--- config.mk ---
export PLATFORM = asap7
export DESIGN_NAME = gp_reg_file
export DESIGN_NICKNAME = d
export VERILOG_FILES = /design/src/rtl/gp_reg_file.sv
export SDC_FILE = /design/constraint.sdc
export NUM_CORES = 2
export LEC_CHECK = 0
export ABC_AREA = 1
export BUFFER_PORTS_ARGS = -buffer_cell BUFx2_ASAP7_75t_R
export CORE_UTILIZATION = 27
export CORNER = WC
export DETAILED_ROUTE_END_ITERATION = 6
export PLACE_DENSITY = 0.44
export SLEW_MARGIN = 10
export SYNTH_ARGS = -nofsm -noshare
export SYNTH_HDL_FRONTEND = slang
export SYNTH_SLANG_ARGS = --single-unit
--- constraint.sdc ---
# times in ps, capacitances in fF
create_clock -name clk -period 340 [get_ports clk]
set_input_delay 17 -clock clk [delete_from_list [all_inputs] [get_ports clk]]
set_output_delay 17 -clock clk [all_outputs]
set_load 2 [all_outputs]
--- src/rtl/gp_reg_file.sv ---
// Decode-stage general-purpose register file: two async read ports,
// one clocked write port, optional hardwired r0 and write bypass.
module gp_reg_file #(
  parameter int DATA_W         = 32,
  parameter int ADDR_W         = 5,
  parameter bit ZERO_HARDWIRED = 1'b0,
  parameter bit WRITE_BYPASS   = 1'b0
) (
  input  logic              clk,
  input  logic              rst_n,
  input  logic              regwrite,
  input  logic [ADDR_W-1:0] rs,
  input  logic [ADDR_W-1:0] rt,
  input  logic [ADDR_W-1:0] rd,
  input  logic [DATA_W-1:0] writedata,
  output logic [DATA_W-1:0] A,
  output logic [DATA_W-1:0] B
);

  localparam int DEPTH = 1 << ADDR_W;

  logic [DATA_W-1:0] mem [DEPTH];
  logic              rd_zero;
  logic              wr_en;
  logic              byp_a;
  logic              byp_b;
  logic              zero_a;
  logic              zero_b;

  assign rd_zero = (rd == '0);
  assign wr_en   = regwrite && !(ZERO_HARDWIRED && rd_zero);

  always_ff @(posedge clk or negedge rst_n) begin
    if (!rst_n) begin
      for (int i = 0; i < DEPTH; i++) begin
        mem[i] <= '0;
      end
    end else if (wr_en) begin
      mem[rd] <= writedata;
    end
  end

  // Bypass is gated by rst_n so a held reset always reads zero.
  assign byp_a  = WRITE_BYPASS && rst_n && wr_en && (rd == rs);
  assign byp_b  = WRITE_BYPASS && rst_n && wr_en && (rd == rt);
  assign zero_a = ZERO_HARDWIRED && (rs == '0);
  assign zero_b = ZERO_HARDWIRED && (rt == '0);

  always_comb begin
    A = mem[rs];
    if (byp_a) A = writedata;
    if (zero_a) A = '0;
  end

  always_comb begin
    B = mem[rt];
    if (byp_b) B = writedata;
    if (zero_b) B = '0;
  end

endmodule

==> results.toml <==
[synthesis]
netlist_area_mm2 = 0.00111
ys_seq_area_share_pct = 34.9
yosysMostFrequentCell = "NAND2x1"
synthCells = 8922
synth-seq-cells = 1024
synth.avg_cell_area_um2 = 0.125
synth_cell_types = 23
synth_top_area_cell = "DFFASRHQNx1"
synthDominantCellAreaShare_pct = 34.9
synth_area_leaders = "DFFASRHQNx1, NAND2x1, AOI21x1"
async_flop_share_pct = 100
ys.flop_type = "DFFASRHQNx1"
ys_warn_count = 1
synth_common_cells = "NAND2x1, AOI21x1, NOR2x1"

[floorplanning]
fp.dieArea_mm2 = 0.00438
ios = 114
die_h_um = 66.2
start_util_pct = 27.1
core_area_mm2 = 0.00411
die_w_um = 66.2
num_rows = 237

[global_routing]
grt_use_total_pct = 10.1
grt_pass1_vias = 73768
grt_max_degree = 62
grt_first_pass_wirelength_mm = 52.4
gr-total-overflow = 0

[critical_path]
r2r_slack_ps = 50
crit_required_ps = 323
startpoint_type = "flip-flop"
rr_startpoint = "mem[289]"
cp-end-kind = "output pin"
rr_endpoint = "mem[289]"
arrival_ps = 484
critPathKind = "reg -> out"
worstPathMaxFanout = 2
worstRegToRegCells = 6

[detailed_routing]
wl_per_cell_um = 3.27
drtIter0Drc = 1667
drc = 0
viasPerCell = 7.51
vias = 86497
wl_mm = 37.7
first_pass_iters = 4
ant_nets = 0

[clock_network]
cts.sinks = 1024
cts_tree = "built"
clk_path_buf_depth = 3
numCtsBuffers = 69
clk_pin_slew_ps = 21
cts.htree.levels = 3
cts_root_buffer = "BUFx16f"
clk-insertion-delay-late_ps = 142

[timing]
fmax_mhz = 2000
hold_slack_ps = 22.5
tns_ps = -8401
timing_hold_violations_final = 0
tightest_slew_ps = 219
setup_slack_ps = -161
slew_headroom_pct = 31.5
drv_slew = 0
min_period_ps = 501
rsz0062_at_grt = "true"
setup_violations = 64
clock_skew_ps = 0
min_period_over_period_pct = 147

[cells_and_area]
syn_to_final_growth_pct = 16.1
reg_top3 = "mem (1024)"
largest_reg_flops = 1024
antenna_cells = 0
layout-drive-gt1-share_pct = 20.3
regMostFlops = "mem"
final_nets = 10804
final_cells = 11519

[place]
dp_slack_ps = -129
gp_congestion = 0.586
io_buffers = 113
dp_hpwl_mm = 27.4
placed_cells = 11164

[pwr]
ir_drop_uv = 5580
p_per_area_mw_per_mm2 = 7440
p_leak_nw = 13800
swShare_pct = 35.6
p_switching_mw = 3.42
combPwrFrac_pct = 35.7
total_power_mw = 9.61
clockPowerShare_pct = 31.5
sequentialPowerShare_pct = 32.7
intPower_mw = 6.18

[outcome]
violations = "negative setup slack"
status = "finished, violations left"

[job]
drv_cap = 0

[min_path]
hold_path_class = "in -> async"
-- kinds of logic after synthesis --
| logic type | count (synthesis) | synth area share (%) |
|---|---|---|
| AND/OR/NAND/NOR | 3180 | 25.5 |
| buffers and inverters | 1773 | 11.4 |
| flip-flops | 1024 | 34.9 |
| AO/OA/AOI/OAI | 2944 | 28.2 |
| other | 1 | 0.00393 |
-- metal layers --
layer | share of wire (%) | wire length (µm) | track usage (%)
M7 | 0 | 0 | 0
M6 | 0 | 0 | 0
M5 | 1.3 | 478 | 0.932
M4 | 7.1 | 2690 | 1.72
M3 | 51 | 19100 | 21.5
M2 | 41 | 15400 | 24.5
-- worst max path at each step --
stage	startpoint	to	slack [ps]
2_1_floorplan	rd[1]	mem[455]	61
3_3_place_gp	rs[0]	A[22]	-135
3_5_place_dp	rs[0]	A[22]	-129
4_1_cts	mem[302]	B[14]	-186
5_1_grt	mem[570]	A[26]	-186
6_report	mem[313]	A[25]	-161
-- cell usage in the layout, fill, tap and decap left out, drive strengths merged --
cell type and count:
AND2 130, NAND2 1918, NOR2 1120, OAI21 768
BUF 1576, DFFASRHQN 1024, AOI21 1152, OA21 32
AND3 12, TIEHI 1024, CKINVDC 5, AO21 992
INV 1053
-- per-stage QoR --
step	area, µm²	utilization [%]
2_1_floorplan	1160	-
3_3_place_gp	1230	29.9
3_5_place_dp	1230	29.9
4_1_cts	1290	31.4
5_1_grt	1290	31.5
6_report	1290	31.5
-- worst max-delay path: stages (launching register included) --
cell and delay (ps):
DFFASRHQNx1 100, INVx2 28, NAND2x1 19, AOI21x1 22, OAI21x1 19, AOI21x1 23, OAI21x1 28, NAND2x2 47
BUFx6f 44
-- power groups by stage --
stage	clock [mW]	sequential (mW)	combinational [mW]
floorplan	0	3.14	2.58
global placement	0	3.16	3.27
detailed placement	0	3.16	3.28
CTS	3.07	3.14	3.42
global route	3.16	3.17	3.62
finish	3.03	3.14	3.43
-- final cells by class --
type,count,area [µm²]
Fill cell,19550,2810
Multi-Input combinational cell,6124,598
Sequential cell,1024,388
Timing Repair Buffer,1472,150
Inverter,1039,52.0
Tie cell,1024,44.8
Clock buffer,104,36.0
Tap cell,713,20.8
Clock inverter,19,2.55
-- what timing repair did --
action / CTS / global route
endpoints found under the hold margin: 1149 / 0
hold buffers: 166 / 0
resized for setup: 335 / 104
endpoints found under the setup margin: 64 / 64
pin swaps: 238 / 93
setup buffers: 38 / 28
(Power assumes the default switching activity.)
